File: src/rtl/time_alarm_pkg.sv
// Shared mode encodings, field widths and wrap-around increment helpers
// for the time/alarm datapath.
package time_alarm_pkg;

    localparam int HOURS_W   = 5;
    localparam int MIN_SEC_W = 6;

    localparam logic [HOURS_W-1:0]   MAX_HOURS   = 5'd23;
    localparam logic [MIN_SEC_W-1:0] MAX_MIN_SEC = 6'd59;

    typedef enum logic [1:0] {
        MODE_RUN       = 2'd0,
        MODE_SET_TIME  = 2'd1,
        MODE_SET_ALARM = 2'd2
    } mode_t;

    function automatic logic [HOURS_W-1:0] inc_hours(input logic [HOURS_W-1:0] v);
        return (v == MAX_HOURS) ? '0 : v + HOURS_W'(1);
    endfunction

    function automatic logic [MIN_SEC_W-1:0] inc_min_sec(input logic [MIN_SEC_W-1:0] v);
        return (v == MAX_MIN_SEC) ? '0 : v + MIN_SEC_W'(1);
    endfunction

endpackage

File: src/rtl/time_alarm_tick_gen.sv
// Enabled modulo-DIV prescaler: one-cycle tick on the last count, counter
// held at 0 while disabled so a re-enable always starts a full period.
module tick_gen #(
    parameter int DIV = 50_000_000
) (
    input  logic clock,
    input  logic reset,
    input  logic en,
    output logic tick
);

    localparam int                CNT_W = $clog2(DIV);
    localparam logic [CNT_W-1:0]  LAST  = CNT_W'(DIV - 1);

    logic [CNT_W-1:0] count;

    assign tick = en && (count == LAST);

    always_ff @(posedge clock or negedge reset) begin
        if (!reset) begin
            count <= '0;
        end else if (!en || tick) begin
            count <= '0;
        end else begin
            count <= count + CNT_W'(1);
        end
    end

endmodule

File: src/rtl/time_alarm_core.sv
// 24 h clock with settable time/alarm and timed ring output.
// Build option: define AUTO_REPEAT_EN for held-button auto-repeat in set modes.
module time_alarm_core
    import time_alarm_pkg::*;
#(
    parameter int TICK_DIV      = 50_000_000,
    parameter int RING_SECONDS  = 60,
    parameter int REPEAT_CYCLES = 12_500_000
) (
    input  logic                 clock,
    input  logic                 reset,
    input  logic                 semnal_setare,
    input  logic                 semnal_setare_a,
    input  logic                 semnal_stop,
    input  logic                 semnal_b1,
    input  logic                 semnal_b2,
    output logic [HOURS_W-1:0]   hours,
    output logic [MIN_SEC_W-1:0] minutes,
    output logic [MIN_SEC_W-1:0] seconds,
    output logic [HOURS_W-1:0]   alarm_h,
    output logic [MIN_SEC_W-1:0] alarm_m,
    output logic [1:0]           mode,
    output logic                 alarm_armed,
    output logic                 alarm_ringing,
    output logic                 led
);

    if (TICK_DIV < 2 || REPEAT_CYCLES < 2 || RING_SECONDS < 1 || RING_SECONDS > 255) begin : g_param_check
        $error("time_alarm_core: parameter out of range");
    end

    mode_t mode_q, mode_d;
    logic  b1_hist, b2_hist, stop_hist, setare_a_hist;
    logic  rise_b1, rise_b2, rise_stop, fall_setare_a;
    logic  in_set_time, in_set_alarm, in_set;
    logic  step_h, step_m;
    logic  tick, arm_set, match;
    logic  [7:0] ring_cnt;
    logic  [HOURS_W-1:0]   nxt_h;
    logic  [MIN_SEC_W-1:0] nxt_m, nxt_s;

    // Input history; zero after reset so a level already high counts as a rise.
    always_ff @(posedge clock or negedge reset) begin
        if (!reset) begin
            {b1_hist, b2_hist, stop_hist, setare_a_hist} <= '0;
        end else begin
            {b1_hist, b2_hist, stop_hist, setare_a_hist} <=
                {semnal_b1, semnal_b2, semnal_stop, semnal_setare_a};
        end
    end

    assign rise_b1       = semnal_b1 & ~b1_hist;
    assign rise_b2       = semnal_b2 & ~b2_hist;
    assign rise_stop     = semnal_stop & ~stop_hist;
    assign fall_setare_a = ~semnal_setare_a & setare_a_hist;

    always_ff @(posedge clock or negedge reset) begin
        if (!reset) mode_q <= MODE_RUN;
        else        mode_q <= mode_d;
    end

    always_comb begin
        mode_d = MODE_RUN;
        if (semnal_setare)        mode_d = MODE_SET_TIME;
        else if (semnal_setare_a) mode_d = MODE_SET_ALARM;
    end

    assign mode         = mode_q;
    assign in_set_time  = (mode_q == MODE_SET_TIME);
    assign in_set_alarm = (mode_q == MODE_SET_ALARM);
    assign in_set       = in_set_time | in_set_alarm;

    // Time-set mode holds the prescaler so RUN resumes with a full second.
    tick_gen #(.DIV(TICK_DIV)) u_sec_tick (
        .clock (clock),
        .reset (reset),
        .en    (!in_set_time),
        .tick  (tick)
    );

`ifdef AUTO_REPEAT_EN
    logic rep_b1, rep_b2;

    // Repeat timers run only while the button stays held past its rise cycle.
    tick_gen #(.DIV(REPEAT_CYCLES)) u_rep_b1 (
        .clock (clock),
        .reset (reset),
        .en    (in_set && semnal_b1 && b1_hist),
        .tick  (rep_b1)
    );

    tick_gen #(.DIV(REPEAT_CYCLES)) u_rep_b2 (
        .clock (clock),
        .reset (reset),
        .en    (in_set && semnal_b2 && b2_hist),
        .tick  (rep_b2)
    );

    assign step_h = rise_b1 | rep_b1;
    assign step_m = rise_b2 | rep_b2;
`else
    assign step_h = rise_b1;
    assign step_m = rise_b2;
`endif

    always_comb begin
        nxt_s = inc_min_sec(seconds);
        nxt_m = (seconds == MAX_MIN_SEC) ? inc_min_sec(minutes) : minutes;
        nxt_h = (seconds == MAX_MIN_SEC && minutes == MAX_MIN_SEC) ? inc_hours(hours) : hours;
    end

    always_ff @(posedge clock or negedge reset) begin
        if (!reset) begin
            hours   <= '0;
            minutes <= '0;
            seconds <= '0;
        end else if (in_set_time) begin
            seconds <= '0;
            if (step_h) hours   <= inc_hours(hours);
            if (step_m) minutes <= inc_min_sec(minutes);
        end else if (tick) begin
            hours   <= nxt_h;
            minutes <= nxt_m;
            seconds <= nxt_s;
        end
    end

    always_ff @(posedge clock or negedge reset) begin
        if (!reset) begin
            alarm_h <= '0;
            alarm_m <= '0;
        end else if (in_set_alarm) begin
            if (step_h) alarm_h <= inc_hours(alarm_h);
            if (step_m) alarm_m <= inc_min_sec(alarm_m);
        end
    end

    // Mode register moving SET_ALARM -> RUN on this edge.
    assign arm_set = in_set_alarm && fall_setare_a && !semnal_setare;
    assign match   = tick && (mode_q == MODE_RUN) && alarm_armed && !rise_stop &&
                     (nxt_h == alarm_h) && (nxt_m == alarm_m) && (nxt_s == '0);

    always_ff @(posedge clock or negedge reset) begin
        if (!reset) begin
            alarm_armed   <= 1'b0;
            alarm_ringing <= 1'b0;
            ring_cnt      <= '0;
        end else begin
            if (arm_set)                        alarm_armed <= 1'b1;
            else if (rise_stop && !alarm_ringing) alarm_armed <= 1'b0;

            if (mode_q != MODE_RUN || mode_d != MODE_RUN) begin
                alarm_ringing <= 1'b0;
                ring_cnt      <= '0;
            end else if (alarm_ringing && rise_stop) begin
                alarm_ringing <= 1'b0;
                ring_cnt      <= '0;
            end else if (alarm_ringing && tick) begin
                ring_cnt <= ring_cnt - 8'd1;
                if (ring_cnt == 8'd1) alarm_ringing <= 1'b0;
            end else if (match) begin
                alarm_ringing <= 1'b1;
                ring_cnt      <= 8'(RING_SECONDS);
            end
        end
    end

    assign led = alarm_ringing & seconds[0];

endmodule

File: config.mk
export PLATFORM = asap7
export DESIGN_NAME = time_alarm_core
export DESIGN_NICKNAME = d
export VERILOG_FILES = /design/src/rtl/time_alarm_pkg.sv /design/src/rtl/time_alarm_tick_gen.sv /design/src/rtl/time_alarm_core.sv
export SDC_FILE = /design/constraint.sdc
export NUM_CORES = 1
export LEC_CHECK = 0
export BUFFER_PORTS_ARGS = -buffer_cell BUFx2_ASAP7_75t_R
export CELL_PAD_IN_SITES_DETAIL_PLACEMENT = 1
export CELL_PAD_IN_SITES_GLOBAL_PLACEMENT = 1
export CORE_MARGIN = 1
export CORE_UTILIZATION = 49
export CORNER = WC
export DETAILED_ROUTE_END_ITERATION = 12
export PLACE_DENSITY = 0.94
export SYNTH_ARGS = -nofsm -noshare
export SYNTH_HDL_FRONTEND = slang
export SYNTH_SLANG_ARGS = --single-unit
File: constraint.sdc
# times in ps, capacitances in fF
create_clock -name clock -period 685 [get_ports clock]
set_input_delay 137 -clock clock [delete_from_list [all_inputs] [get_ports clock]]
set_output_delay 137 -clock clock [all_outputs]
set_load 5 [all_outputs]
==> impl_metrics.ini, run 1 <==
[sta]
fin_crit_sh_pct = 94.2
slew_viol_final = 0
fin_crit_ps = 645
rsz0062_at_grt = no
worstMarginPinSlew_ps = 210
fin_skew_ps = 6.58
timing.fmax_mhz = 1550
setup_viol = 0
fin_ws_ps = 39.8
tns_ps = 0
slew-limit-headroom_pct = 34.4
hold_viol = 0

[clock_tree]
clk_latency_ps = 93
cts-root-buf = BUFx4
cts_tree = done
cts_setup_buffers = 0
tritoncts.num_buffers = 9
cts.sinks = 70
cts.repair.resized = 0
htree_num_levels = 3
clk_pin_slew_ps = 37
clockBufferDepth = 2
holdBufCountCts = 0

[grt]
grt_overflow = 0
grt.total_usage_pct = 9.62
grt_max_degree = 41
grt_pass1_vias = 4225
grt_pass1_wl_um = 2090

[yosys]
syn_area_per_cell_sq_um = 0.142
ys_warn_count = 1
ys_types = 29
synth_fa_ha_area_share_pct = 0
synthCells = 426
synth_seq_cells = 70
synth-xor-area-share_pct = 7.46
yosysSeqAreaShare_pct = 43.9
synth_compound_area_share_pct = 12.8
synthSimpleGateAreaFrac_pct = 30.0
synth_comb_area_leader = simple AND/OR/NAND/NOR gates
syn_area_sq_um = 60.4

[place]
place_ws_ps = 47.8
dp.cells = 607
hpwlAfterDp_um = 990
place.gp.congestion = 0.573
port-buffer-count = 39

[power_and_ir_drop]
p_int_mw = 0.166
power_density_nw_per_um2 = 4210
comb_power_share_pct = 45.8
p_sw_share_pct = 43.0
ir_drop_mv = 3.86
p_switching_mw = 0.126
seq_power_share_pct = 34.1
clkPwrFrac_pct = 20.1
power_mw = 0.293
p_leak_nw = 692

[route]
ant_nets = 0
first_iter_violations = 132
drcViolationCount = 0
num_vias = 4375
post_drt_wl_per_cell_um = 2.08
wl_m4_um = 101
viasPerCell = 7.02
routed-wl-m3_um = 708
drt_wl_total_um = 1300
m2_length_um = 450
firstDrtPassIters = 4

[critical_path]
end_kind = register
timing.rr.start = u_sec_tick.count[1]
cp_data_required_time_ps = 749
path_cells = OR5x1 > OR4x1 > OR3x1 > OR5x1 > OR2x2 > OR3x1 > XNOR2x1 > AND2x2
worstPathArrival_ps = 710
reg2reg_slack_ps = 40
startpoint_type = register
reg2regPathDepth = 8
slowest_stage = DFFASRHQNx1
cp_slowest_stage_delay_ps = 117
critPathLaunch = u_sec_tick.count[1]
crit_type = reg2reg
r2r-end = u_sec_tick.count[25]
cp-endpoint = u_sec_tick.count[25]
crit_fanout = 5

[floorplanning]
start_util_pct = 50.5
dieArea_sq_um = 172
die_w_um = 13.1
coreArea_sq_um = 120
ios = 40
num_rows = 40
fp.dieH_um = 13.1

[final_layout]
num_antenna_cells = 0
syn2layout_area_growth_pct = 15.2
fillerInstances = 864
fin_cells = 623
drive_gt1_share_pct = 27.1
fin_nets = 545

[run_status]
outcome = completed

[min_path]
hold_path_class = in2reg

[flow_run]
cap_viol_max_count = 0
[worst min-delay path by stage]
stage | from | endpoint | depth (start not counted)
detailed placement | alarm_armed | alarm_armed | 1
global route | semnal_b1 | b1_hist | 1
finish | semnal_b1 | b1_hist | 1
CTS | semnal_b1 | b1_hist | 1
global placement | alarm_armed | alarm_armed | 1
floorplan | alarm_armed | alarm_armed | 1
[flip-flops by register name, summed over array words and instances (netlist names)]
name and cells:
alarm_armed 1, alarm_h 5, alarm_m 6, alarm_ringing 1, b1_hist 1, b2_hist 1
hours 5, minutes 6, mode 2, ring_cnt 8, seconds 6, setare_a_hist 1
stop_hist 1, u_sec_tick.count 26
[cells in the mapped netlist (all sizes together)]
cell / instances / area [sq um]
OAI21: 12 / 1.40
OR5: 4 / 0.467
OA22: 1 / 0.146
AND3: 36 / 3.15
OA31: 2 / 0.437
AO32: 2 / 0.233
OR2: 16 / 1.40
AND5: 4 / 0.642
NAND3: 6 / 0.962
OR4: 11 / 1.12
XOR2: 6 / 0.962
AND2: 13 / 1.14
TIEHI: 1 / 0.0437
NOR2: 15 / 1.31
AND4: 16 / 1.63
AOI21: 11 / 1.28
XNOR2: 22 / 3.54
INV: 46 / 2.01
OA21: 10 / 1.02
AO21: 21 / 1.84
OR3: 33 / 2.89
AOI211: 2 / 0.350
BUF: 20 / 1.46
NOR3: 2 / 0.321
DFFASRHQN: 70 / 26.5
NAND2: 35 / 3.06
OA211: 9 / 1.05
[logic make-up (layout without fill, tap and decap cells)]
| kind of cell | count (synthesis) | count (layout) |
|---|---|---|
| compound gates | 70 | 70 |
| xor+xnor | 28 | 28 |
| buf+inv | 66 | 114 |
| flops | 70 | 70 |
| other cells | 1 | 70 |
| simple gates | 191 | 191 |
[power by group through the flow]
stage               registers, mW  logic [mW]  clock network [mW]
floorplan                  0.0949       0.114                   0
global placement            0.101       0.131                   0
detailed placement          0.102       0.134                   0
CTS                         0.100       0.135              0.0593
global route                0.101       0.140              0.0623
finish                      0.100       0.134              0.0589
[routing by layer]
| layer | GRT usage (%) | vias to the layer above | part of all wire [%] |
|---|---|---|---|
| M4 | 1.87 | 39 | 7.8 |
| M2 | 20.5 | 2492 | 35 |
| M5 | 2.89 | 0 | 2.9 |
| M3 | 21.5 | 234 | 55 |
| M6 | 0 | 0 | 0 |
| M7 | 0 | - | 0 |
| M1 | - | 1610 | - |
[placed cells by master, fill, tap and decap left out, types with 3 or more instances in the layout]
master / Yosys / layout
OR4x1: 11 / 11
TIEHIx1: 1 / 70
NAND3x1: 6 / 6
AND5x1: 3 / 3
NOR2x1: 15 / 15
OA211x2: 9 / 9
OR5x1: 4 / 4
DFFASRHQNx1: 70 / 70
OR2x2: 16 / 16
NAND2x1: 35 / 35
AND3x1: 36 / 36
BUFx4: 0 / 9
AO21x1: 21 / 21
OR3x1: 33 / 33
XNOR2x2: 21 / 21
AND4x1: 16 / 16
OAI21x1: 12 / 12
AND2x2: 13 / 13
OA21x2: 10 / 10
BUFx2: 20 / 52
XOR2x2: 6 / 6
AOI21x1: 11 / 11
INVx1: 46 / 46
[worst max-delay path, delay by kind of cell, from the launching register on]
kind	cells	cell delay (ps)
xor gates and xnor gates	1	22
DFF	1	117
and+or+nand+nor	7	477
[per-stage QoR]
| stage | instance area [sq um] | util (%) | hold slack, ps |
|---|---|---|---|
| floorplan | 63.4 | - | 79.0 |
| global placement | 68.1 | 57.0 | 80.9 |
| detailed placement | 68.1 | 57.0 | 85.0 |
| CTS | 69.6 | 58.2 | 40.6 |
| global route | 69.6 | 58.2 | 36.6 |
| finish | 69.6 | 58.2 | 42.9 |
[cell type report]
class | count | area, sq um | share of cell area [%]
clock buffers | 11 | 1.06 | 1.53
clock inverters | 5 | 0.423 | 0.607
inverters | 46 | 2.01 | 2.89
multi-input cells | 289 | 30.4 | 43.6
flip-flops and latches | 70 | 26.5 | 38.1
well taps | 80 | 2.33 | 3.35
tie cells | 70 | 3.06 | 4.40
repair buffers | 52 | 3.82 | 5.49
Note: power is estimated with default switching activity, not from simulation.
==> run 2, diff against run 1 <==
--- a/config.mk
+++ b/config.mk
@@ -9,10 +9,11 @@
 export CELL_PAD_IN_SITES_DETAIL_PLACEMENT = 1
 export CELL_PAD_IN_SITES_GLOBAL_PLACEMENT = 1
 export CORE_MARGIN = 1
-export CORE_UTILIZATION = 49
+export CORE_UTILIZATION = 54
 export CORNER = WC
+export CTS_BUF_LIST = BUFx8_ASAP7_75t_R
 export DETAILED_ROUTE_END_ITERATION = 12
-export PLACE_DENSITY = 0.94
+export PLACE_DENSITY = 0.95
 export SYNTH_ARGS = -nofsm -noshare
 export SYNTH_HDL_FRONTEND = slang
 export SYNTH_SLANG_ARGS = --single-unit
==> constraint.sdc (replaced) <==
# times in ps, capacitances in fF
create_clock -name clock -period 776 [get_ports clock]
set_input_delay 155.2 -clock clock [delete_from_list [all_inputs] [get_ports clock]]
set_output_delay 155.2 -clock clock [all_outputs]
set_load 5 [all_outputs]
==> run 2 against run 1 <==
Via count is 1.2% lower. Non-clock buffer count shrank 10. Register-to-register slack better by 71 ps. Sequential power shrank 6%. Largest cell class unchanged. Largest power group unchanged.
==> impl_metrics.ini, run 2 (synthesized netlist as in run 1, its figures left out) <==
[run_status]
outcome = completed

[floorplanning]
die_w_um = 12.6
num_rows = 38
ios = 40
dieArea_sq_um = 158
fp.dieH_um = 12.6
start_util_pct = 55.9
coreArea_sq_um = 108

[clock_tree]
cts_setup_buffers = 0
holdBufCountCts = 0
htree_num_levels = 3
clk_latency_ps = 77
cts-root-buf = BUFx8
clk_pin_slew_ps = 25
tritoncts.num_buffers = 9
cts.sinks = 70
cts_tree = done
clockBufferDepth = 2
cts.repair.resized = 0

[place]
placed_cell_area_sq_um = 67.3
port-buffer-count = 39
hpwlAfterDp_um = 915
place.gp.congestion = 0.589
place_ws_ps = 116

[route]
viasPerCell = 7.10
ant_nets = 0
firstDrtPassIters = 5
drcViolationCount = 0
drt_wl_total_um = 1230
num_vias = 4324
post_drt_wl_per_cell_um = 2.01
first_iter_violations = 84

[critical_path]
crit_type = reg2reg
cp_data_required_time_ps = 822
crit_fanout = 5
worstPathArrival_ps = 711
timing.rr.start = u_sec_tick.count[0]
r2r-end = u_sec_tick.count[25]
cp_slowest_stage_delay_ps = 117
startpoint_type = register
end_kind = register
slowest_stage = DFFASRHQNx1
reg2regPathDepth = 8
path_cells = OR5x1 > OR4x1 > OR3x1 > OR5x1 > OR2x2 > OR3x1 > XNOR2x1 > AND2x2
reg2reg_slack_ps = 111

[grt]
grt_pass1_wl_um = 2040
grt_max_degree = 51
grt_pass1_vias = 4159
grt.total_usage_pct = 9.69
grt_overflow = 0

[min_path]
holdPathStages = 1
min_to = b1_hist
min_from = semnal_b1
hold_path_class = in2reg

[sta]
fin_crit_sh_pct = 85.7
setup_viol = 0
fin_skew_ps = 5.08
rsz0062_at_grt = no
slew_viol_final = 0
slew-limit-headroom_pct = 24.8
fin_crit_ps = 665
tns_ps = 0
worstMarginPinSlew_ps = 241
hold_viol = 0
fin_ws_ps = 111
timing.fmax_mhz = 1500

[final_layout]
fillerInstances = 818
reg_top3 = u_sec_tick.count: 26 flops, ring_cnt: 8 flops
num_antenna_cells = 0
fin_nets = 535
fin_area_sq_um = 69.3
multi_input_area_sq_um = 30.4
top_register = u_sec_tick.count
fin_util_pct = 64.2
drive_gt1_share_pct = 25.5
syn2layout_area_growth_pct = 14.8
largest_reg_flops = 26
seqCellArea_sq_um = 26.5
final_cell_mix = DFFASRHQNx1 (70), TIEHIx1 (70), INVx1 (47)

[power_and_ir_drop]
p_leak_nw = 691
power_density_nw_per_um2 = 3910
ir_drop_mv = 3.03

[flow_run]
cap_viol_max_count = 0
[run 2: cell types whose count changed in the layout (fill, tap and decap cells not counted)]
| cell | before | now |
|---|---|---|
| BUFx3 | 2 | 1 |
| INVx1 | 46 | 47 |
| INVx2 | 0 | 2 |
| INVx4 | 2 | 1 |
| BUFx4 | 9 | 0 |
| BUFx2 | 52 | 41 |
| BUFx8 | 0 | 9 |
[run 2: how the worst max path moves through the flow]
| stage | slack, ps | cells past startpoint | start | end |
|---|---|---|---|---|
| 2_1_floorplan | 144 | 8 | u_sec_tick.count[0] | u_sec_tick.count[25] |
| 3_3_place_gp | 128 | 8 | u_sec_tick.count[0] | u_sec_tick.count[25] |
| 3_5_place_dp | 116 | 8 | u_sec_tick.count[0] | u_sec_tick.count[25] |
| 4_1_cts | 113 | 8 | u_sec_tick.count[0] | u_sec_tick.count[25] |
| 5_1_grt | 96 | 8 | u_sec_tick.count[0] | u_sec_tick.count[25] |
| 6_report | 111 | 8 | u_sec_tick.count[0] | u_sec_tick.count[25] |
[run 2: worst max-delay path, delay by kind of cell (launching register included)]
kind | cells | cell delay (ps)
xor gates and xnor gates | 1 | 21
DFF | 1 | 117
and+or+nand+nor | 7 | 496
[run 2: routing by layer]
metal	track usage [%]	part of all wire, %	wire [um]
M2	21.7	36	444
M3	20.7	53	649
M7	0	0	0
M6	0	0	0
M5	2.54	2.0	25
M4	2.32	8.7	107
[run 2: power by group]
group / internal (mW) / leakage, nW / switching (mW)
logic: 0.0514 / 513 / 0.0602
registers: 0.0732 / 142 / 0.0204
clock network: 0.0334 / 36.8 / 0.0317
total: 0.158 / 691 / 0.112
[run 2: cell type report]
cell class | instances | share of cell area (%)
Multi-Input combinational cell | 289 | 43.8
Sequential cell | 70 | 38.3
Clock buffer | 9 | 2.27
Timing Repair Buffer | 42 | 4.44
Tap cell | 76 | 3.20
Inverter | 46 | 2.90
Clock inverter | 7 | 0.715
Tie cell | 70 | 4.42
[run 2: through the flow]
step	hold slack, ps	total power, mW	cells
after floorplan	79.0	0.185	495
after global placement	81.0	0.203	593
after detailed placement	84.6	0.206	593
after CTS	80.7	0.272	609
after global routing	78.5	0.281	609
final	81.2	0.271	609
